The PDK used here is ASAP7 with modified .lib files: the timing, capacitance and power values were changed, while the .lef, .gds and wire RC files are unchanged. All results below are for the modified .lib, and differ from what the original PDK gives.

<file path="config.mk">
export PLATFORM = asap7
export DESIGN_NAME = id_ex_stage
export DESIGN_NICKNAME = d
export VERILOG_FILES = /design/src/rtl/mips_pkg.sv /design/src/rtl/main_decoder.sv /design/src/rtl/id_ex_stage.sv
export SDC_FILE = /design/constraint.sdc
export NUM_CORES = 1
export LEC_CHECK = 0
export ABC_AREA = 1
export BUFFER_PORTS_ARGS = -buffer_cell BUFx2_ASAP7_75t_R
export CORE_MARGIN = 1
export CORE_UTILIZATION = 30
export CORNER = TC
export CTS_BUF_LIST = BUFx2_ASAP7_75t_R
export CTS_CLUSTER_DIAMETER = 30
export CTS_CLUSTER_SIZE = 16
export DETAILED_ROUTE_END_ITERATION = 8
export GPL_TIMING_DRIVEN = 0
export PLACE_DENSITY = 0.6
export SKIP_LAST_GASP = 1
export SLEW_MARGIN = 20
export SYNTH_ARGS = -nofsm -noshare
export SYNTH_HDL_FRONTEND = slang
export SYNTH_SLANG_ARGS = --single-unit
export TC_NLDM_LIB_FILES = /design/modified/asap7sc7p5t_AO_RVT_TT_nldm_211120.lib /design/modified/asap7sc7p5t_INVBUF_RVT_TT_nldm_220122.lib /design/modified/asap7sc7p5t_OA_RVT_TT_nldm_211120.lib /design/modified/asap7sc7p5t_SIMPLE_RVT_TT_nldm_211120.lib /design/modified/asap7sc7p5t_SEQ_RVT_TT_nldm_220123.lib
</file>
<file path="constraint.sdc">
# times in ps, capacitances in fF
create_clock -name Clk -period 695 [get_ports Clk]
set_clock_uncertainty 5 [all_clocks]
set_input_delay 69.5 -clock Clk [delete_from_list [all_inputs] [get_ports Clk]]
set_output_delay 69.5 -clock Clk [all_outputs]
set_load 10 [all_outputs]
</file>
<file path="src/rtl/mips_pkg.sv">
`default_nettype none
// ============================================================================
//  Module      : mips_pkg
//  Description : Shared opcode, ALU-op and control-bundle definitions for the
//                5-stage MIPS core.
//  Revision    : 1.0 - initial release
// ============================================================================
package mips_pkg;

    localparam int DATA_W = 32;
    localparam int REG_AW = 5;

    localparam logic [5:0] OP_RTYPE = 6'h00;
    localparam logic [5:0] OP_LW    = 6'h23;
    localparam logic [5:0] OP_SW    = 6'h2B;
    localparam logic [5:0] OP_BEQ   = 6'h04;
    localparam logic [5:0] OP_ADDI  = 6'h08;
    localparam logic [5:0] OP_ORI   = 6'h0D;

    localparam logic [1:0] ALUOP_ADD   = 2'b00;
    localparam logic [1:0] ALUOP_SUB   = 2'b01;
    localparam logic [1:0] ALUOP_FUNCT = 2'b10;
    localparam logic [1:0] ALUOP_OR    = 2'b11;

    // Controls that travel down the pipe into EX
    typedef struct packed {
        logic       reg_write;
        logic       mem_read;
        logic       mem_write;
        logic       mem_to_reg;
        logic       branch;
        logic       alu_src;
        logic [1:0] alu_op;
    } ex_ctrl_t;

    // Full decoder result; the extra fields are consumed inside ID only
    typedef struct packed {
        ex_ctrl_t   ex;
        logic       reg_dst;
        logic       zero_ext;
        logic       uses_rt;
        logic       illegal;
    } dec_t;

endpackage : mips_pkg
`default_nettype wire

</file>
<file path="src/rtl/main_decoder.sv">
`default_nettype none
// ============================================================================
//  Module      : main_decoder
//  Description : Combinational opcode decoder producing pipeline controls,
//                operand-usage and illegal-opcode flags.
//  Revision    : 1.0 - initial release
// ============================================================================
module main_decoder
    import mips_pkg::*;
(
    input  logic [5:0] opcode,
    output dec_t       dec
);

    always_comb begin
        dec = '0;
        unique case (opcode)
            OP_RTYPE: begin
                dec.ex.reg_write = 1'b1;
                dec.ex.alu_op    = ALUOP_FUNCT;
                dec.reg_dst      = 1'b1;
                dec.uses_rt      = 1'b1;
            end
            OP_LW: begin
                dec.ex.reg_write  = 1'b1;
                dec.ex.mem_read   = 1'b1;
                dec.ex.mem_to_reg = 1'b1;
                dec.ex.alu_src    = 1'b1;
                dec.ex.alu_op     = ALUOP_ADD;
            end
            OP_SW: begin
                dec.ex.mem_write = 1'b1;
                dec.ex.alu_src   = 1'b1;
                dec.ex.alu_op    = ALUOP_ADD;
                dec.uses_rt      = 1'b1;
            end
            OP_BEQ: begin
                dec.ex.branch = 1'b1;
                dec.ex.alu_op = ALUOP_SUB;
                dec.uses_rt   = 1'b1;
            end
            OP_ADDI: begin
                dec.ex.reg_write = 1'b1;
                dec.ex.alu_src   = 1'b1;
                dec.ex.alu_op    = ALUOP_ADD;
            end
            OP_ORI: begin
                dec.ex.reg_write = 1'b1;
                dec.ex.alu_src   = 1'b1;
                dec.ex.alu_op    = ALUOP_OR;
                dec.zero_ext     = 1'b1;
            end
            default: begin
                dec.illegal = 1'b1;
            end
        endcase
    end

endmodule : main_decoder
`default_nettype wire

</file>
<file path="src/rtl/id_ex_stage.sv">
`default_nettype none
// ============================================================================
//  Module      : id_ex_stage
//  Description : Decode stage with WB bypass, load-use hazard detection and
//                the ID/EX pipeline register.
//  Revision    : 1.0 - initial release
// ============================================================================
module id_ex_stage #(
    parameter int DATA_W = 32,
    parameter int REG_AW = 5
) (
    input  logic              Clk,
    input  logic              reset,
    input  logic [31:0]       instr,
    input  logic              ifidValid,
    input  logic              flush,
    output logic [REG_AW-1:0] readReg1,
    output logic [REG_AW-1:0] readReg2,
    input  logic [DATA_W-1:0] readData1,
    input  logic [DATA_W-1:0] readData2,
    input  logic              wbRegWrite,
    input  logic [REG_AW-1:0] wbWriteReg,
    input  logic [DATA_W-1:0] wbWriteData,
    output logic              stall,
    output logic              exValid,
    output logic              exRegWrite,
    output logic              exMemRead,
    output logic              exMemWrite,
    output logic              exMemToReg,
    output logic              exBranch,
    output logic              exAluSrc,
    output logic [1:0]        exAluOp,
    output logic [REG_AW-1:0] exRs,
    output logic [REG_AW-1:0] exRt,
    output logic [REG_AW-1:0] exWriteReg,
    output logic [DATA_W-1:0] exA,
    output logic [DATA_W-1:0] exB,
    output logic [DATA_W-1:0] exImm,
    output logic [5:0]        exFunct,
    output logic              exIllegal
);

    import mips_pkg::*;

    dec_t              dec;
    logic [REG_AW-1:0] rs;
    logic [REG_AW-1:0] rt;
    logic [REG_AW-1:0] rd;
    logic [DATA_W-1:0] op_a;
    logic [DATA_W-1:0] op_b;
    logic [DATA_W-1:0] imm;
    logic              hazard;
    logic              load_bubble;

    logic              valid_d,   valid_q;
    ex_ctrl_t          ctrl_d,    ctrl_q;
    logic              illegal_d, illegal_q;
    logic [REG_AW-1:0] rs_d,      rs_q;
    logic [REG_AW-1:0] rt_d,      rt_q;
    logic [REG_AW-1:0] wr_d,      wr_q;
    logic [DATA_W-1:0] a_d,       a_q;
    logic [DATA_W-1:0] b_d,       b_q;
    logic [DATA_W-1:0] imm_d,     imm_q;
    logic [5:0]        funct_d,   funct_q;

    main_decoder u_main_decoder (
        .opcode (instr[31:26]),
        .dec    (dec)
    );

    assign rs       = instr[25:21];
    assign rt       = instr[20:16];
    assign rd       = instr[15:11];
    assign readReg1 = rs;
    assign readReg2 = rt;

    // Same-cycle WB write is not yet visible at the register file outputs
    assign op_a = (wbRegWrite && (wbWriteReg != '0) && (wbWriteReg == rs)) ? wbWriteData : readData1;
    assign op_b = (wbRegWrite && (wbWriteReg != '0) && (wbWriteReg == rt)) ? wbWriteData : readData2;

    assign imm = {{(DATA_W-16){instr[15] & ~dec.zero_ext}}, instr[15:0]};

    assign hazard = ifidValid && valid_q && ctrl_q.mem_read && (wr_q != '0) &&
                    ((wr_q == rs) || (dec.uses_rt && (wr_q == rt)));

    // A flush overrides the hazard: the dependent instruction is dead anyway
    assign stall       = hazard && !flush && !reset;
    assign load_bubble = flush || hazard || !ifidValid;

    always_comb begin
        valid_d   = 1'b1;
        ctrl_d    = dec.ex;
        illegal_d = dec.illegal;
        rs_d      = rs;
        rt_d      = rt;
        wr_d      = dec.reg_dst ? rd : rt;
        a_d       = op_a;
        b_d       = op_b;
        imm_d     = imm;
        funct_d   = instr[5:0];
        if (load_bubble) begin
            valid_d   = 1'b0;
            ctrl_d    = '0;
            illegal_d = 1'b0;
        end
    end

    always_ff @(posedge Clk or posedge reset) begin
        if (reset) begin
            valid_q   <= 1'b0;
            ctrl_q    <= '0;
            illegal_q <= 1'b0;
            rs_q      <= '0;
            rt_q      <= '0;
            wr_q      <= '0;
            a_q       <= '0;
            b_q       <= '0;
            imm_q     <= '0;
            funct_q   <= '0;
        end else begin
            valid_q   <= valid_d;
            ctrl_q    <= ctrl_d;
            illegal_q <= illegal_d;
            rs_q      <= rs_d;
            rt_q      <= rt_d;
            wr_q      <= wr_d;
            a_q       <= a_d;
            b_q       <= b_d;
            imm_q     <= imm_d;
            funct_q   <= funct_d;
        end
    end

    assign exValid    = valid_q;
    assign exRegWrite = ctrl_q.reg_write;
    assign exMemRead  = ctrl_q.mem_read;
    assign exMemWrite = ctrl_q.mem_write;
    assign exMemToReg = ctrl_q.mem_to_reg;
    assign exBranch   = ctrl_q.branch;
    assign exAluSrc   = ctrl_q.alu_src;
    assign exAluOp    = ctrl_q.alu_op;
    assign exRs       = rs_q;
    assign exRt       = rt_q;
    assign exWriteReg = wr_q;
    assign exA        = a_q;
    assign exB        = b_q;
    assign exImm      = imm_q;
    assign exFunct    = funct_q;
    assign exIllegal  = illegal_q;

endmodule : id_ex_stage
`default_nettype wire

</file>
<file path="asap7_excerpts/config.mk">
# Some lines of asap7/config.mk
# The design's config.mk overrides what is set with ?=.
export DONT_USE_CELLS          = *x1p*_ASAP7* *xp*_ASAP7*
export DONT_USE_CELLS          += SDF* ICG*
export IO_PLACER_H             ?= M4
export IO_PLACER_V             ?= M5
export MIN_ROUTING_LAYER       ?= M2
export MIN_CLK_ROUTING_LAYER   ?= M4
export MAX_ROUTING_LAYER       ?= M7
</file>
<file path="asap7_excerpts/tech.lef">
# Some lines of asap7/lef/asap7_tech_1x_201209.lef
LAYER M1
  TYPE ROUTING ;
  DIRECTION VERTICAL ;
  PITCH 0.036 ;
  WIDTH 0.018 ;
END M1
LAYER M2
  TYPE ROUTING ;
  DIRECTION HORIZONTAL ;
  WIDTH 0.018 ;
  PITCH 0.045 0.036 ;
END M2
LAYER M3
  TYPE ROUTING ;
  DIRECTION VERTICAL ;
  PITCH 0.036 ;
  WIDTH 0.018 ;
END M3
LAYER M4
  TYPE ROUTING ;
  DIRECTION HORIZONTAL ;
  PITCH 0.048 ;
  WIDTH 0.024 ;
END M4
LAYER M5
  TYPE ROUTING ;
  DIRECTION VERTICAL ;
  PITCH 0.048 ;
  WIDTH 0.024 ;
END M5
LAYER M6
  TYPE ROUTING ;
  DIRECTION HORIZONTAL ;
  PITCH 0.064 ;
  WIDTH 0.032 ;
END M6
LAYER M7
  TYPE ROUTING ;
  DIRECTION VERTICAL ;
  PITCH 0.064 ;
  WIDTH 0.032 ;
  TYPE ROUTING ;
  DIRECTION VERTICAL ;
END M7
# Some lines of asap7/lef/asap7sc7p5t_28_R_1x_220121a.lef
SITE asap7sc7p5t
  CLASS CORE ;
  SIZE 0.054 BY 0.270 ;
END asap7sc7p5t
</file>
<file path="asap7_excerpts/setRC.tcl">
# Some lines of asap7/setRC.tcl
# Resistance in kohm and capacitance in fF, per um of wire. Final timing uses extracted values instead.
set_layer_rc -layer M2 -resistance 4.62311E-02 -capacitance 1.84542E-01
set_layer_rc -layer M3 -resistance 3.63251E-02 -capacitance 1.53955E-01
set_layer_rc -layer M4 -resistance 2.03083E-02 -capacitance 1.89434E-01
set_layer_rc -layer M5 -resistance 1.93005E-02 -capacitance 1.71593E-01
set_layer_rc -layer M6 -resistance 1.18619E-02 -capacitance 1.76146E-01
set_layer_rc -layer M7 -resistance 1.25311E-02 -capacitance 1.47030E-01
set_wire_rc -signal -resistance 3.23151E-02 -capacitance 1.73323E-01
set_wire_rc -clock -resistance 5.13971E-02 -capacitance 1.44549E-01
</file>
<file path="asap7_excerpts/modified/cells.lib">
/* modified .lib (not the original values) */
/* An excerpt, not the whole library; the values are the modified ones that the flow read. It holds,
   for a selection of cell families, the type with the most instances after synthesis of run 1. It
   also covers part of the worst setup path after layout of run 1. Delay tables are given for some
   arcs of that path, cut to the rows and columns near its slews and loads. Where several tables fit
   an arc's edges, the slowest sets its delay; tables that set no delay on this path are left out.
   The other tables are samples, cut to their first index points. All files have the units and
   conditions of the first. Everything else is left out. */
/* /design/modified/asap7sc7p5t_AO_RVT_TT_nldm_211120.lib (modified) */
library (asap7sc7p5t_AO_RVT_TT_nldm_211120) {
  delay_model : table_lookup;
  capacitive_load_unit (1,ff);
  leakage_power_unit : "1pW";
  time_unit : "1ps";
  voltage_unit : "1V";
  input_threshold_pct_fall : 50;
  input_threshold_pct_rise : 50;
  nom_voltage : 0.7;
  output_threshold_pct_fall : 50;
  output_threshold_pct_rise : 50;
  slew_lower_threshold_pct_fall : 10;
  slew_lower_threshold_pct_rise : 10;
  slew_upper_threshold_pct_fall : 90;
  slew_upper_threshold_pct_rise : 90;
  lu_table_template (delay_template_7x7_x1) {
    variable_1 : input_net_transition;
    variable_2 : total_output_net_capacitance;
  }
  cell (AO21x1_ASAP7_75t_R) {
    area : 0.08748;
    leakage_power () {
      value : 63.0932;
    }
    pin (Y) {
      direction : output;
      function : "(A1 * A2) + (B)";
    }
    pin (A1) {
      direction : input;
      capacitance : 0.45594;
    }
    pin (A2) {
      direction : input;
      capacitance : 0.467416;
    }
    pin (B) {
      direction : input;
      capacitance : 0.468004;
    }
  }
  cell (AOI21x1_ASAP7_75t_R) {
    area : 0.11664;
    pin (Y) {
      direction : output;
      function : "(!A1 * !B) + (!A2 * !B)";
      timing () {
        related_pin : "B";
        timing_sense : negative_unate;
        timing_type : combinational;
        when : "(A1 * !A2)";
        cell_rise (delay_template_7x7_x1) {
          index_1 ("10, 20, 40");
          index_2 ("1.44, 2.88");
          values ( \
            "14.1122, 19.5953", \
            "17.2062, 22.6264", \
            "22.3606, 28.8834" \
          );
        }
      }
    }
    pin (A1) {
      direction : input;
      capacitance : 0.912266;
    }
    pin (A2) {
      direction : input;
      capacitance : 0.789897;
    }
    pin (B) {
      direction : input;
      capacitance : 0.930183;
    }
  }
}
/* /design/modified/asap7sc7p5t_INVBUF_RVT_TT_nldm_220122.lib (modified) */
library (asap7sc7p5t_INVBUF_RVT_TT_nldm_211120) {
  lu_table_template (delay_template_7x7_x1) {
    variable_1 : input_net_transition;
    variable_2 : total_output_net_capacitance;
  }
  power_lut_template (power_template_7x7_x1) {
    variable_1 : input_transition_time;
    variable_2 : total_output_net_capacitance;
  }
  cell (BUFx2_ASAP7_75t_R) {
    area : 0.0729;
    leakage_power () {
      value : 70.9415;
    }
    pin (Y) {
      direction : output;
      function : "A";
      timing () {
        related_pin : "A";
        timing_sense : positive_unate;
        timing_type : combinational;
        cell_fall (delay_template_7x7_x1) {
          index_1 ("5, 10, 20");
          index_2 ("2.88, 5.76, 11.52");
          values ( \
            "29.4792, 36.6893, 49.9484", \
            "31.8178, 39.0287, 52.2885", \
            "36.7422, 43.8612, 57.2608" \
          );
        }
      }
    }
    pin (A) {
      direction : input;
      capacitance : 0.395366;
    }
  }
  cell (INVx1_ASAP7_75t_R) {
    area : 0.04374;
    leakage_power () {
      value : 21.4867;
    }
    pin (Y) {
      direction : output;
      function : "!A";
      timing () {
        related_pin : "A";
        timing_sense : negative_unate;
        timing_type : combinational;
        cell_rise (delay_template_7x7_x1) {
          index_1 ("5, 10, 20");
          index_2 ("0.72, 1.44, 2.88");
          values ( \
            "7.04529, 10.0381, 15.887", \
            "8.87335, 11.8482, 17.6592", \
            "11.8251, 15.574, 21.5879" \
          );
        }
      }
      internal_power () {
        related_pin : "A";
        rise_power (power_template_7x7_x1) {
          index_1 ("5, 10");
          index_2 ("0.72, 1.44, 2.88");
          values ( \
            "0.12036, 0.123509, 0.125637", \
            "0.115075, 0.118046, 0.118955" \
          );
        }
      }
    }
    pin (A) {
      direction : input;
      capacitance : 0.632327;
    }
  }
}
/* /design/modified/asap7sc7p5t_OA_RVT_TT_nldm_211120.lib (modified) */
library (asap7sc7p5t_OA_RVT_TT_nldm_211120) {
  lu_table_template (delay_template_7x7_x1) {
    variable_1 : input_net_transition;
    variable_2 : total_output_net_capacitance;
  }
  power_lut_template (power_template_7x7_x1) {
    variable_1 : input_transition_time;
    variable_2 : total_output_net_capacitance;
  }
  cell (OAI21x1_ASAP7_75t_R) {
    area : 0.11664;
    leakage_power () {
      value : 61.6374;
    }
    pin (Y) {
      direction : output;
      function : "(!A1 * !A2) + (!B)";
      timing () {
        related_pin : "A1";
        timing_sense : negative_unate;
        timing_type : combinational;
        cell_rise (delay_template_7x7_x1) {
          index_1 ("5, 10, 20");
          index_2 ("0.72, 1.44, 2.88");
          values ( \
            "7.95533, 10.1497, 14.5046", \
            "9.12342, 11.3398, 15.7222", \
            "11.5463, 13.8777, 18.2754" \
          );
        }
      }
      internal_power () {
        related_pin : "B";
        when : "(!A1 * A2)";
        rise_power (power_template_7x7_x1) {
          index_1 ("5, 10");
          index_2 ("0.72, 1.44");
          values ( \
            "0.346816, 0.350541", \
            "0.336714, 0.343461" \
          );
        }
      }
    }
    pin (A1) {
      direction : input;
      capacitance : 0.856548;
    }
    pin (A2) {
      direction : input;
      capacitance : 0.733423;
    }
    pin (B) {
      direction : input;
      capacitance : 0.963031;
    }
  }
}
/* /design/modified/asap7sc7p5t_SIMPLE_RVT_TT_nldm_211120.lib (modified) */
library (asap7sc7p5t_SIMPLE_RVT_TT_nldm_211120) {
  lu_table_template (delay_template_7x7_x1) {
    variable_1 : input_net_transition;
    variable_2 : total_output_net_capacitance;
  }
  cell (AND3x1_ASAP7_75t_R) {
    area : 0.08748;
    leakage_power () {
      value : 36.2736;
    }
    pin (Y) {
      direction : output;
      function : "(A * B * C)";
      timing () {
        related_pin : "A";
        timing_sense : positive_unate;
        timing_type : combinational;
        cell_rise (delay_template_7x7_x1) {
          index_1 ("5, 10");
          index_2 ("0.72, 1.44");
          values ( \
            "19.7129, 23.117", \
            "20.8791, 24.3258" \
          );
        }
      }
    }
    pin (A) {
      direction : input;
      capacitance : 0.642833;
    }
    pin (B) {
      direction : input;
      capacitance : 0.602786;
    }
    pin (C) {
      direction : input;
      capacitance : 0.601996;
    }
  }
  cell (NAND2x1_ASAP7_75t_R) {
    area : 0.08748;
    leakage_power () {
      value : 34.6695;
    }
    pin (Y) {
      direction : output;
      function : "(!A) + (!B)";
    }
    pin (A) {
      direction : input;
      capacitance : 1.0595;
    }
    pin (B) {
      direction : input;
      capacitance : 1.05965;
    }
  }
  cell (NAND3x1_ASAP7_75t_R) {
    area : 0.16038;
    pin (Y) {
      direction : output;
      function : "(!A) + (!B) + (!C)";
      timing () {
        related_pin : "B";
        timing_sense : negative_unate;
        timing_type : combinational;
        cell_rise (delay_template_7x7_x1) {
          index_1 ("10, 20");
          index_2 ("0.72, 1.44");
          values ( \
            "11.7198, 14.2739", \
            "14.7346, 17.3015" \
          );
        }
      }
    }
    pin (A) {
      direction : input;
      capacitance : 1.38413;
    }
    pin (B) {
      direction : input;
      capacitance : 1.34855;
    }
    pin (C) {
      direction : input;
      capacitance : 1.29256;
    }
  }
  cell (NOR2x1_ASAP7_75t_R) {
    area : 0.08748;
    leakage_power () {
      value : 38.5695;
    }
    pin (Y) {
      direction : output;
      function : "(!A * !B)";
      timing () {
        related_pin : "B";
        timing_sense : negative_unate;
        timing_type : combinational;
        cell_fall (delay_template_7x7_x1) {
          index_1 ("10, 20, 40");
          index_2 ("0.72, 1.44");
          values ( \
            "7.88297, 10.0413", \
            "10.1634, 12.9057", \
            "13.2921, 17.0297" \
          );
        }
      }
    }
    pin (A) {
      direction : input;
      capacitance : 0.921251;
    }
    pin (B) {
      direction : input;
      capacitance : 0.935806;
    }
  }
  cell (OR3x1_ASAP7_75t_R) {
    area : 0.08748;
    leakage_power () {
      value : 36.551;
    }
    pin (Y) {
      direction : output;
      function : "(A) + (B) + (C)";
      timing () {
        related_pin : "A";
        timing_sense : positive_unate;
        timing_type : combinational;
        cell_rise (delay_template_7x7_x1) {
          index_1 ("5, 10");
          index_2 ("0.72, 1.44, 2.88");
          values ( \
            "11.1759, 13.7466, 18.6318", \
            "12.5835, 15.1493, 20.0422" \
          );
        }
      }
    }
    pin (A) {
      direction : input;
      capacitance : 0.621084;
    }
    pin (B) {
      direction : input;
      capacitance : 0.580715;
    }
    pin (C) {
      direction : input;
      capacitance : 0.581015;
    }
  }
  cell (TIEHIx1_ASAP7_75t_R) {
    area : 0.04374;
    leakage_power () {
      value : 0.57871;
    }
    pin (H) {
      direction : output;
      function : "1";
    }
  }
  cell (XOR2x2_ASAP7_75t_R) {
    area : 0.16038;
    leakage_power () {
      value : 177.078;
    }
    pin (Y) {
      direction : output;
      function : "(A * !B) + (!A * B)";
      timing () {
        related_pin : "A";
        timing_sense : positive_unate;
        timing_type : combinational;
        when : "!B";
        cell_fall (delay_template_7x7_x1) {
          index_1 ("40, 80");
          index_2 ("1.44, 2.88");
          values ( \
            "34.679, 38.0407", \
            "43.9765, 47.5015" \
          );
        }
      }
    }
    pin (A) {
      direction : input;
      capacitance : 0.718253;
    }
    pin (B) {
      direction : input;
      capacitance : 0.758184;
    }
  }
}
/* /design/modified/asap7sc7p5t_SEQ_RVT_TT_nldm_220123.lib (modified) */
library (asap7sc7p5t_SEQ_RVT_TT_nldm_220123) {
  lu_table_template (delay_template_7x7) {
    variable_1 : input_net_transition;
    variable_2 : total_output_net_capacitance;
  }
  power_lut_template (passive_power_template_7x1) {
    variable_1 : input_transition_time;
  }
  cell (DFFASRHQNx1_ASAP7_75t_R) {
    area : 0.37908;
    leakage_power () {
      value : 103.88;
    }
    pin (QN) {
      direction : output;
      function : "IQN";
      timing () {
        related_pin : "CLK";
        timing_sense : non_unate;
        timing_type : rising_edge;
        cell_fall (delay_template_7x7) {
          index_1 ("40, 80, 160");
          index_2 ("2.88, 5.76");
          values ( \
            "81.8726, 95.9799", \
            "90.5044, 104.616", \
            "102.275, 116.386" \
          );
        }
      }
    }
    pin (CLK) {
      direction : input;
      capacitance : 0.449012;
      internal_power () {
        when : "(!D * !RESETN * !SETN * !QN)";
        rise_power (passive_power_template_7x1) {
          index_1 ("5, 10, 20");
          values ( \
            "0.397851, 0.393521, 0.38625" \
          );
        }
      }
    }
    pin (D) {
      direction : input;
      capacitance : 0.544829;
    }
    pin (RESETN) {
      direction : input;
      capacitance : 0.717596;
    }
    pin (SETN) {
      direction : input;
      capacitance : 1.04707;
    }
    ff (IQN,IQNN) {
      clear : "!SETN";
      clocked_on : "CLK";
      next_state : "!D";
      preset : "!RESETN";
    }
  }
}
</file>
The following results are with the modified .lib, not the original.
# The excerpt's cells in the synthesized netlist of run 1
[synth_cells_by_type]
columns = ["cell_type", "count", "area_um2"]
rows = [
  ["INVx1", 150, 6.561],
  ["DFFASRHQNx1", 105, 39.803],
  ["OAI21x1", 99, 11.547],
  ["NAND2x1", 45, 3.937],
  ["BUFx2", 40, 2.916],
  ["NOR2x1", 18, 1.575],
  ["XOR2x2", 12, 1.925],
  ["AND3x1", 7, 0.612],
  ["AO21x1", 6, 0.525],
  ["OR3x1", 5, 0.437],
  ["NAND3x1", 2, 0.321],
  ["AOI21x1", 1, 0.117],
  ["TIEHIx1", 1, 0.044],
  ["types not in the excerpt (11)", 29, 4.155],
  ["total", 520, 74.475],
]

# Cell delays on the worst setup path of the routed design of run 1
# Loads are pin plus wire capacitance. Wire resistance can move a delay away from a plain table lookup.
[layout_path_start]
path_kind = "register to output"
launch_clk_at_ps = 96.3
[layout_arcs]
columns = ["cell_type", "arc", "edge_in_out", "input_wire_delay_ps", "input_slew_ps", "fanout", "output_load_fF", "arc_delay_ps", "t_out_ps"]
rows = [
  ["DFFASRHQNx1", "CLK->QN", "rise->fall", 0.0, 70.9, 4, 3.73, 92.4, 188.6],
  ["XOR2x2", "A->Y", "fall->fall", 0.5, 47.7, 1, 1.40, 36.3, 225.5],
  ["NAND3x1", "B->Y", "fall->rise", 0.1, 11.5, 1, 1.17, 13.7, 239.3],
  ["NOR2x1", "B->Y", "rise->fall", 0.2, 19.0, 1, 1.01, 11.0, 250.4],
  ["AOI21x1", "B->Y", "fall->rise", 0.1, 11.6, 2, 2.31, 17.8, 268.3],
  ["NOR3x1", "A->Y", "rise->fall", 0.3, 26.4, 1, 0.44, 11.3, 280.0],
  ["BUFx2", "A->Y", "fall->fall", 0.0, 11.6, 1, 10.46, 49.5, 329.5],
]
[layout_capture]
t_arrival_ps = 331.3
t_required_ps = 620.5
slack_ps = 289.2

The following results are with the modified .lib, not the original.
==> summary.md, run 1 <==
| Metric | Value |
|---|---|
| Die area | `315.2 sq um` |
| IO Pins | `276` |
| # nets final | `1344` |
| Number of vias after detailed routing | `6888` |
| Number of global-route vias before repair | `6538` |
| Number of slew-limit violations in the final report | `0` |
| Run status | `finished clean` |
| Total number of clock tree sinks | `105` |
| Crit path DAT | `331 ps` |
| Required time of the critical path | `621 ps` |
| Main area contributors after synthesis | `DFFASRHQNx1_ASAP7_75t_R 53%, OAI21x1_ASAP7_75t_R 16%, INVx1_ASAP7_75t_R 8.8%` |
| Crit start category | `register` |
| RSZ-0062 raised after global routing | `false` |
| CTS H-tree depth | `3` |
| Buffer count from post-CTS setup fixing | `0` |
| Synth Instances | `520` |
| Synthesis-to-layout area growth | `68.91%` |
| Routed length on M2 | `716 um` |
| Global Route Usage Sum | `7.942%` |
| Antenna diode count | `0` |
| Detailed Route WL | `2155 um` |
| Static leakage | `41.15 nW` |
| Number of different library cells in the post-synthesis netlist | `24` |
| Flops & latches, synth | `105` |
| Area share of the largest cell type after synthesis | `53.45%` |
| Total number of yosys warnings | `1` |
| Buffers on Ports | `275` |
| Number of buffers and inverters on the critical path | `1` |
| Max_cap viols | `0` |
| Element type at the critical path end | `output pin` |
| Internal power | `331.7 uW` |
| Gate family responsible for the most delay along the worst path | `flip-flops` |
| Post-Synthesis Mean Instance Area | `0.1432 sq um` |
| Maximum cell stage delay along the critical path | `92 ps` |
| First-pass GRT wire length | `3188 um` |
| Remaining DRCs | `0` |
| Clock transition at the registers of the reported paths | `71 ps` |
| Power per unit of standard cell area | `3889 mW/mm^2` |
| Gr ovfl total | `0` |
| Worst-path cell chain | `XOR2x2 > NAND3x1 > NOR2x1 > AOI21x1 > NOR3x1 > BUFx2` |
| Number of filler instances in the final layout | `1385` |
| Final routed wire length divided by cell count | `1.624 um` |
| Mapped Area | `74.48 sq um` |
| Pre-antenna DRT Iters | `3` |
| GPL Wtd Cong | `0.5597` |
| Hold WC Path Type | `input port to register` |
| Worst vdd rail ir drop | `1243 uV` |
| Clk Latency, worst-skew pair | `97 ps` |
| Relative contribution of combinational cells to total power | `36.5%` |
| DIE WIDTH | `17.76 um` |
| Maximum net fanout on the critical path | `4` |
| 1st-iter DRT viols | `94` |
| Tmin final | `405.8 ps` |
| Crit path max-delay cell type | `DFFASRHQNx1_ASAP7_75t_R` |
| Area used by multi-input combinational logic | `23.61 sq um` |
| Timing-limited maximum frequency | `2.464 GHz` |
| Post-route ant nets | `0` |
| Post-synthesis sequential area ratio | `53.45%` |
| Pwr Total | `489.2 uW` |
| Core Region | `246.1 sq um` |
| Cts-stage hold buffer count | `208` |
| Effective utilization at floorplan | `30.26%` |
| Hold violation count in the final report | `0` |
| Number of buffers created by CTS | `9` |
| Routed wl M3 | `1122 um` |
| Net switching power figure | `157.4 uW` |
| Vias per std cell | `5.191` |
| Final-report setup violation count | `0` |
| Ratio of final minimum period to clock period | `58.39%` |
| CTS tree | `built` |
| Relative contribution of the clock network to total power | `18.1%` |
| HPWL after DPL | `1560 um` |
| Buffer depth of the longest clock path | `2` |
| Pin count of the biggest net entering global routing | `44` |
| Worst max-slew margin expressed relative to the limit | `73.13%` |
| TNS Setup | `0 ps` |
| Most area-hungry cell type in the Yosys netlist | `DFFASRHQNx1_ASAP7_75t_R` |
| Die height | `17.76 um` |
| Seq pwr share | `45.5%` |
| Number of cells upsized or downsized after cts | `0` |
| Site Rows | `58` |
| Slew at the pin closest to its max-slew limit | `85.98 ps` |
| Buffer cell driving the clock tree root | `BUFx2_ASAP7_75t_R` |
| Switching power as a share of total power | `32.17%` |
| Type of the setup path with the least slack | `register to output pin` |
| Register area | `39.80 sq um` |
| M4 routed wirelength | `167 um` |
| Ratio of cells with drive above 1 in the final layout | `54.67%` |
## worst reg2reg max path: stages, from the launching register on
cell and delay, ps:
DFFASRHQNx1_ASAP7_75t_R 92, XOR2x2_ASAP7_75t_R 37, NAND3x1_ASAP7_75t_R 14, NOR2x1_ASAP7_75t_R 11, AOI21x1_ASAP7_75t_R 18, OAI21x1_ASAP7_75t_R 9
BUFx3_ASAP7_75t_R 38, INVx1_ASAP7_75t_R 15
## kinds of logic after synthesis
group / share of synthesized area (%)
AOI/OAI and AO/OA: 16.64
xor gates and xnor gates: 4.307
buffers and inverters: 14.80
DFF: 53.45
other: 0.05873
and+or+nand+nor: 10.75
## layer usage
layer / global-route usage (%) / share of wire [%] / vias to the layer above
M7: 0 / 0 / -
M6: 0 / 0 / 0
M5: 3.944 / 6.9 / 0
M4: 3.103 / 7.7 / 179
M3: 16.68 / 52 / 393
M2: 15.21 / 33 / 3557
M1: - / - / 2759
## layout by cell type (no fill, tap or decap), types with 5 or more instances in the layout
master                   count
AND3x1_ASAP7_75t_R           7
AO21x1_ASAP7_75t_R           6
BUFx2_ASAP7_75t_R          619
DFFASRHQNx1_ASAP7_75t_R    105
INVx1_ASAP7_75t_R          150
NAND2x1_ASAP7_75t_R         45
NOR2x1_ASAP7_75t_R          18
OAI21x1_ASAP7_75t_R         99
OR3x1_ASAP7_75t_R            5
TIEHIx1_ASAP7_75t_R        105
XNOR2x2_ASAP7_75t_R          8
XOR2x2_ASAP7_75t_R          12
## synth_stat cells, drive strengths merged
master and n:
XOR2 12, OAI21 99, NAND2 45, AND4 1
OR3 5, DFFASRHQN 105, OR4 1, AND3 7
NAND3 2, XNOR2 8, INV 150, AOI221 1
AND2 3, TIEHI 1, BUF 50, OR2 2
AOI21 1, NOR3 3, AO21 6, NOR2 18
## final timing paths
kind	from	to	slack, ps	cells past startpoint
min	instr[14]	exImm[14]	11	3
min reg2reg	exWriteReg[4]	exAluOp[0]	127	4
max	exWriteReg[4]	stall	289	6
max in group asynchronous	reset	exB[13]	508	6
max reg2reg	exWriteReg[4]	exValid	437	7
min in group asynchronous	reset	exImm[12]	26	4
## stage by stage
step	area (sq um)	utilization [%]	setup WS (ps)	instances	hold slack, ps
2_1_floorplan	79.02	-	345.6	624	53.61
3_3_place_gp	102.5	41.63	223.4	1015	75.25
3_5_place_dp	103.1	41.91	377.9	1017	75.31
4_1_cts	119.5	48.57	283.6	1241	-30.95
5_1_grt	125.8	51.12	270.2	1327	0.09927
6_report	125.8	51.12	289.2	1327	10.81
## power groups by stage
stage	combinational, mW	sequential (mW)	clock, mW
after floorplan	0.0928	0.230	0
after global placement	0.138	0.231	0
after detailed placement	0.140	0.230	0
after CTS	0.167	0.222	0.0899
after global routing	0.184	0.223	0.0954
final	0.178	0.222	0.0885
## flip-flops by register name (all words and copies together) (netlist names)
name and flops:
exIllegal 1, exMemWrite 1, exAluSrc 1, exValid 1, exRt 5, exMemRead 1
exAluOp 2, exFunct 5, exBranch 1, exA 32, exB 32, exWriteReg 5
exRegWrite 1, exRs 5, exImm 12
## area by class of cell
| cell class | instances | area share (%) |
|---|---|---|
| clock buffers | 10 | 0.5795 |
| plain buffers | 50 | 3.547 |
| clock inverters | 6 | 0.3941 |
| inverters | 150 | 5.250 |
| repair buffers | 571 | 33.48 |
| multi-input cells | 214 | 18.76 |
| tie cells | 105 | 3.651 |
| well taps | 116 | 2.689 |
| flip-flops and latches | 105 | 31.64 |
Note: power is estimated with default switching activity, not from simulation.
==> run 2, diff against run 1 <==
Settings changed: PLACE_DENSITY 0.6 to 0.62.
Clock period 695 ps to 335 ps, I/O delays scaled along.
The following results are with the modified .lib, not the original.
==> summary.md, run 2 (synthesis results as in run 1) <==
| Metric | Value |
|---|---|
| Buffer cell driving the clock tree root | `BUFx2_ASAP7_75t_R` |
| RSZ-0062 raised after global routing | `true` |
| Tmin final | `353.4 ps` |
| Final setup margin | `-18.40 ps` |
| Effective utilization at floorplan | `30.26%` |
| Slew at the pin closest to its max-slew limit | `163.6 ps` |
| Post-layout utilization of the core | `56.36%` |
| Die area | `315.2 sq um` |
| Worst max-slew margin expressed relative to the limit | `48.87%` |
| Worst vdd rail ir drop | `3004 uV` |
| Gr ovfl total | `0` |
| Final routed wire length divided by cell count | `1.587 um` |
| CTS H-tree depth | `3` |
| Min-Delay Startpoint | `wbWriteData[24]` |
| Critical register-to-register path startpoint | `exWriteReg[1]` |
| Site Rows | `58` |
| Number of buffers created by CTS | `9` |
| Max_cap viols | `0` |
| Worst-path cell chain | `XOR2x2 > NAND3x1 > NOR2x1 > AOI21x1 > NOR3x1 > BUFx6f` |
| Path depth of the worst reg2reg path | `9` |
| Gate family responsible for the most delay along the worst path | `flip-flops` |
| DIE WIDTH | `17.76 um` |
| Buffer depth of the longest clock path | `2` |
| Vias per std cell | `5.174` |
| Element type at the critical path end | `output pin` |
| Maximum cell stage delay along the critical path | `90 ps` |
| Hold WC Path Type | `input port to register` |
| Ratio of cells with drive above 1 in the final layout | `60.17%` |
| Crit path max-delay cell type | `DFFASRHQNx1_ASAP7_75t_R` |
| Terminus of the critical flop-to-flop path | `exBranch` |
| HPWL after DPL | `1537 um` |
| 1st-iter DRT viols | `64` |
| Buffers on Ports | `275` |
| First-pass GRT wire length | `3119 um` |
| Synthesis-to-layout area growth | `86.24%` |
| CTS tree | `built` |
| Required time of the critical path | `297 ps` |
| Leading cell types in the layout, fill and taps excluded | `768 x BUFx2_ASAP7_75t_R, 149 x INVx1_ASAP7_75t_R, 105 x DFFASRHQNx1_ASAP7_75t_R, 105 x TIEHIx1_ASAP7_75t_R, 99 x OAI21x1_ASAP7_75t_R` |
| Number of vias after detailed routing | `7719` |
| Commonest non-fill, non-tap cell in the layout | `BUFx2_ASAP7_75t_R` |
| Hold violation count in the final report | `0` |
| Pin count of the biggest net entering global routing | `47` |
| Type of the setup path with the least slack | `register to output pin` |
| Core Region | `246.1 sq um` |
| Post-route worst hold slack | `9.543 ps` |
| Remaining DRCs | `0` |
| Number of global-route vias before repair | `6547` |
| M4 routed wirelength | `204 um` |
| Number of buffers and inverters on the critical path | `1` |
| Routed wl M3 | `1274 um` |
| Global Route Usage Sum | `7.783%` |
| Antenna diode count | `0` |
| Routed length on M2 | `723 um` |
| Endpoint, Worst Hold | `exB[24]` |
| Internal reg-to-reg setup slack | `33 ps` |
| Detailed Route WL | `2368 um` |
| Static leakage | `48.14 nW` |
| Maximum net fanout on the critical path | `4` |
| Violations in the final reports | `negative setup slack` |
| Ratio of final minimum period to clock period | `105.5%` |
| Clk Latency, worst-skew pair | `98 ps` |
| Crit start category | `register` |
| Number of slew-limit violations in the final report | `0` |
| GPL Wtd Cong | `0.5457` |
| Run status | `finished with violations` |
| # nets final | `1509` |
| Post-route ant nets | `0` |
| Pre-antenna DRT Iters | `4` |
| Timing-limited maximum frequency | `2.830 GHz` |
| Final-report setup violation count | `1` |
| Die height | `17.76 um` |
| TNS Setup | `-18.40 ps` |
| Crit path DAT | `315 ps` |
| Total number of clock tree sinks | `105` |
| Clock transition at the registers of the reported paths | `74 ps` |
| Worst hold path cell count | `6` |
| Power per unit of standard cell area | `7693 mW/mm^2` |
| Pre-CTS setup slack | `59.53 ps` |
| IO Pins | `276` |
-- run 2: changes by cell type in the layout (fill, tap and decap cells not counted), sizes merged --
cell  change
BUF     +166
INV       -1
-- run 2: area by class of cell --
class,count,area [sq um]
fillers,1240,107.4
repair buffers,736,54.95
flip-flops and latches,105,39.80
multi-input cells,214,23.61
inverters,150,6.634
tie cells,105,4.593
plain buffers,50,4.461
well taps,116,3.383
clock buffers,11,0.8019
clock inverters,5,0.4666
-- run 2: per-stage QoR --
stage | power, mW | instance area, sq um | instances
after floorplan | 0.6696 | 79.02 | 624
after global placement | 0.7643 | 102.5 | 1015
after detailed placement | 0.7662 | 103.1 | 1017
after CTS | 1.000 | 120.1 | 1244
after global routing | 1.095 | 138.7 | 1492
final | 1.067 | 138.7 | 1492
-- run 2: repair_timing --
item	4_1_cts	5_1_grt
setup buffers	1	0
resized for setup	15	20
endpoints found under the hold margin	205	207
hold buffers	210	248
pin swaps	1	0
setup endpoints to repair	16	16
-- run 2: how the worst max path moves through the flow --
stage / startpoint / to / slack (ps) / depth (start not counted)
detailed placement: wbWriteReg[2] / exB[23] / 60 / 8
finish: exWriteReg[1] / stall / -18 / 6
global placement: reset / exB[17] / -98 / 2
global route: exWriteReg[1] / stall / -37 / 6
floorplan: reset / exA[0] / 22 / 1
CTS: exWriteReg[1] / stall / -22 / 6
-- run 2: routing by layer --
layer | vias to the layer above | track usage, % | share of wire (%)
M1 | 3089 | - | -
M2 | 3965 | 14.49 | 31
M3 | 461 | 16.07 | 54
M4 | 204 | 3.213 | 8.6
M5 | 0 | 4.489 | 7.0
M6 | 0 | 0 | 0
M7 | - | 0 | 0
-- run 2: worst register-to-register path, delay by kind of cell, from the launching register on --
family	cells	stage delay (ps)
AOI/OAI and AO/OA	2	28
xor gates and xnor gates	1	33
DFF	1	90
and+or+nand+nor	3	41
buffers and inverters	3	87
-- run 2: where the power goes --
group | total, mW | internal [mW] | leakage, nW | switching (mW)
Combinational | 0.419 | 0.219 | 40.8 | 0.199
Sequential | 0.461 | 0.454 | 6.70 | 0.00742
Clock | 0.187 | 0.0597 | 0.627 | 0.127
Total | 1.07 | 0.733 | 48.1 | 0.334
==> run 3, diff against run 2 <==
Settings changed: BUFFER_PORTS_ARGS -buffer_cell BUFx2_ASAP7_75t_R to default, CORE_UTILIZATION 30 to 59, DONT_BUFFER_PORTS from default to 1, PLACE_DENSITY 0.62 to 0.84.
The following results are with the modified .lib, not the original.
==> summary.md, run 3 (synthesis results as in run 1) <==
| Metric | Value |
|---|---|
| Buffers on Ports | `0` |
| Endpoint, Worst Hold | `exA[18]` |
| Total number of clock tree sinks | `105` |
| Internal power | `630.0 uW` |
| Number of slew-limit violations in the final report | `0` |
| Remaining DRCs | `0` |
| IO Pins | `276` |
| Cell total after placement | `708` |
| Commonest non-fill, non-tap cell in the layout | `BUFx2_ASAP7_75t_R` |
| Post-route ant nets | `0` |
| Number of buffers created by CTS | `9` |
| Crit start category | `register` |
| Crit path DAT | `297 ps` |
| Cell Count, Final, Fillers Out | `1047` |
| Max_cap viols | `0` |
| Effective utilization at floorplan | `60.19%` |
| Net switching power figure | `309.1 uW` |
| HPWL after DPL | `1319 um` |
| Leading cell types in the layout, fill and taps excluded | `351 x BUFx2_ASAP7_75t_R, 144 x INVx1_ASAP7_75t_R, 105 x DFFASRHQNx1_ASAP7_75t_R, 105 x TIEHIx1_ASAP7_75t_R, 99 x OAI21x1_ASAP7_75t_R` |
| GPL Wtd Cong | `0.5765` |
| First-pass GRT wire length | `2714 um` |
| Internal reg-to-reg setup slack | `26 ps` |
| Static leakage | `32.98 nW` |
| Required time of the critical path | `297 ps` |
| CTS H-tree depth | `3` |
| Relative contribution of combinational cells to total power | `33.2%` |
| Global Route Usage Sum | `12.25%` |
| Element type at the critical path end | `output pin` |
| Worst hold path cell count | `3` |
| Power per unit of standard cell area | `8733 mW/mm^2` |
| Final routed wire length divided by cell count | `2.205 um` |
| Ratio of cells with drive above 1 in the final layout | `43.83%` |
| Synthesis-to-layout area growth | `44.40%` |
| Vias per std cell | `6.227` |
| DIE WIDTH | `13.24 um` |
| Pin count of the biggest net entering global routing | `40` |
| Relative contribution of the clock network to total power | `17.5%` |
| Hold violation count in the final report | `89` |
| Maximum net fanout on the critical path | `4` |
| Area of all placed cells without fillers | `107.5 sq um` |
| Post-route worst hold slack | `-54.58 ps` |
| TNS Setup | `-0.3773 ps` |
| Detailed Route WL | `2309 um` |
| Buffer cell driving the clock tree root | `BUFx2_ASAP7_75t_R` |
| Final-report setup violation count | `1` |
| Tmin final | `335.4 ps` |
| Run status | `finished with violations` |
| Die area | `175.2 sq um` |
| Worst vdd rail ir drop | `6452 uV` |
| Die height | `13.24 um` |
| Crit path max-delay cell type | `DFFASRHQNx1_ASAP7_75t_R` |
| Slew at the pin closest to its max-slew limit | `198.2 ps` |
| Critical register-to-register path startpoint | `exWriteReg[2]` |
| Violations in the final reports | `negative hold slack, negative setup slack` |
| Clock transition at the registers of the reported paths | `69 ps` |
| Ratio of final minimum period to clock period | `100.1%` |
| Clk Latency, worst-skew pair | `94 ps` |
| Switching power as a share of total power | `32.91%` |
| Instance area after placement | `82.10 sq um` |
| # nets final | `1099` |
| Terminus of the critical flop-to-flop path | `exRegWrite` |
| Worst max-slew margin expressed relative to the limit | `38.06%` |
| Antenna diode count | `0` |
| Pre-antenna DRT Iters | `4` |
| RSZ-0062 raised after global routing | `true` |
| Hold WC Path Type | `input port to register` |
| Gr ovfl total | `0` |
| Core Region | `123.7 sq um` |
| Final setup margin | `-0.3773 ps` |
| Timing-limited maximum frequency | `2.982 GHz` |
| Number of global-route vias before repair | `5487` |
| Seq pwr share | `49.3%` |
| Number of vias after detailed routing | `6520` |
| Worst-path cell chain | `XOR2x2 > NAND2x1 > NOR3x1 > AOI21x1 > NOR3x2` |
| 1st-iter DRT viols | `124` |
| Path depth of the worst reg2reg path | `9` |
| Type of the setup path with the least slack | `register to output pin` |
| Maximum cell stage delay along the critical path | `91 ps` |
| Buffer depth of the longest clock path | `2` |
| Site Rows | `41` |
| Min-Delay Startpoint | `wbWriteData[18]` |
| CTS tree | `built` |
-- run 3: cell types whose count changed in the layout (fill, tap and decap cells not counted), sizes merged --
cell and change:
BUF -411
-- run 3: worst max-delay path, delay by kind of cell (launching register included) --
| kind | cells | cell delay (ps) |
|---|---|---|
| DFF | 1 | 91 |
| and+or+nand+nor | 3 | 49 |
| xor gates and xnor gates | 1 | 42 |
| AOI/OAI and AO/OA | 1 | 18 |
-- run 3: metal layers --
metal	share of wire, %	vias up	track usage (%)	routed length, um
M7	0	-	0	0
M6	0	0	0	0
M5	8.3	2	7.389	191
M4	15	194	4.925	340
M3	53	771	25.64	1224
M2	24	3286	22.67	552
M1	-	2267	-	-
-- run 3: cell type report --
| class | instances | area [sq um] |
|---|---|---|
| buffer | 50 | 4.957 |
| clock buffer | 10 | 0.7290 |
| clock inverter | 5 | 0.2770 |
| fill | 347 | 16.20 |
| inverter | 150 | 6.721 |
| multi-input combinational | 214 | 23.74 |
| sequential | 105 | 39.80 |
| tap | 82 | 2.391 |
| tie | 105 | 4.593 |
| timing repair buffer | 326 | 24.33 |
-- run 3: worst max-delay path by stage --
stage | to | cells after the start | from
global route | stall | 5 | exWriteReg[1]
CTS | stall | 5 | exWriteReg[1]
detailed placement | exImm[22] | 2 | exImm[16]
floorplan | exA[0] | 1 | reset
finish | stall | 5 | exWriteReg[2]
global placement | exFunct[0] | 1 | reset
-- run 3: what timing repair did --
item,in CTS,in global routing
endpoints found under the hold margin,210,106
resized for setup,8,29
setup endpoints to repair,21,22
hold buffers,147,176
pin swaps,11,1
cloned,0,0
setup buffers,1,0
-- run 3: metrics by stage --
step / total power [mW] / worst slack [ps] / util [%]
after floorplan: 0.6696 / 21.57 / -
after global placement: 0.6795 / -39.56 / 65.79
after detailed placement: 0.6828 / 72.03 / 66.35
after CTS: 0.8716 / -1.437 / 76.13
after global routing: 0.9565 / -21.58 / 86.91
final: 0.9391 / -0.3773 / 86.91
-- run 3: power by group through the flow --
stage / registers [mW] / clock network, mW / logic (mW)
2_1_floorplan: 0.477 / 0 / 0.192
3_3_place_gp: 0.479 / 0 / 0.201
3_5_place_dp: 0.477 / 0 / 0.206
4_1_cts: 0.461 / 0.158 / 0.252
5_1_grt: 0.464 / 0.173 / 0.320
6_report: 0.463 / 0.164 / 0.312
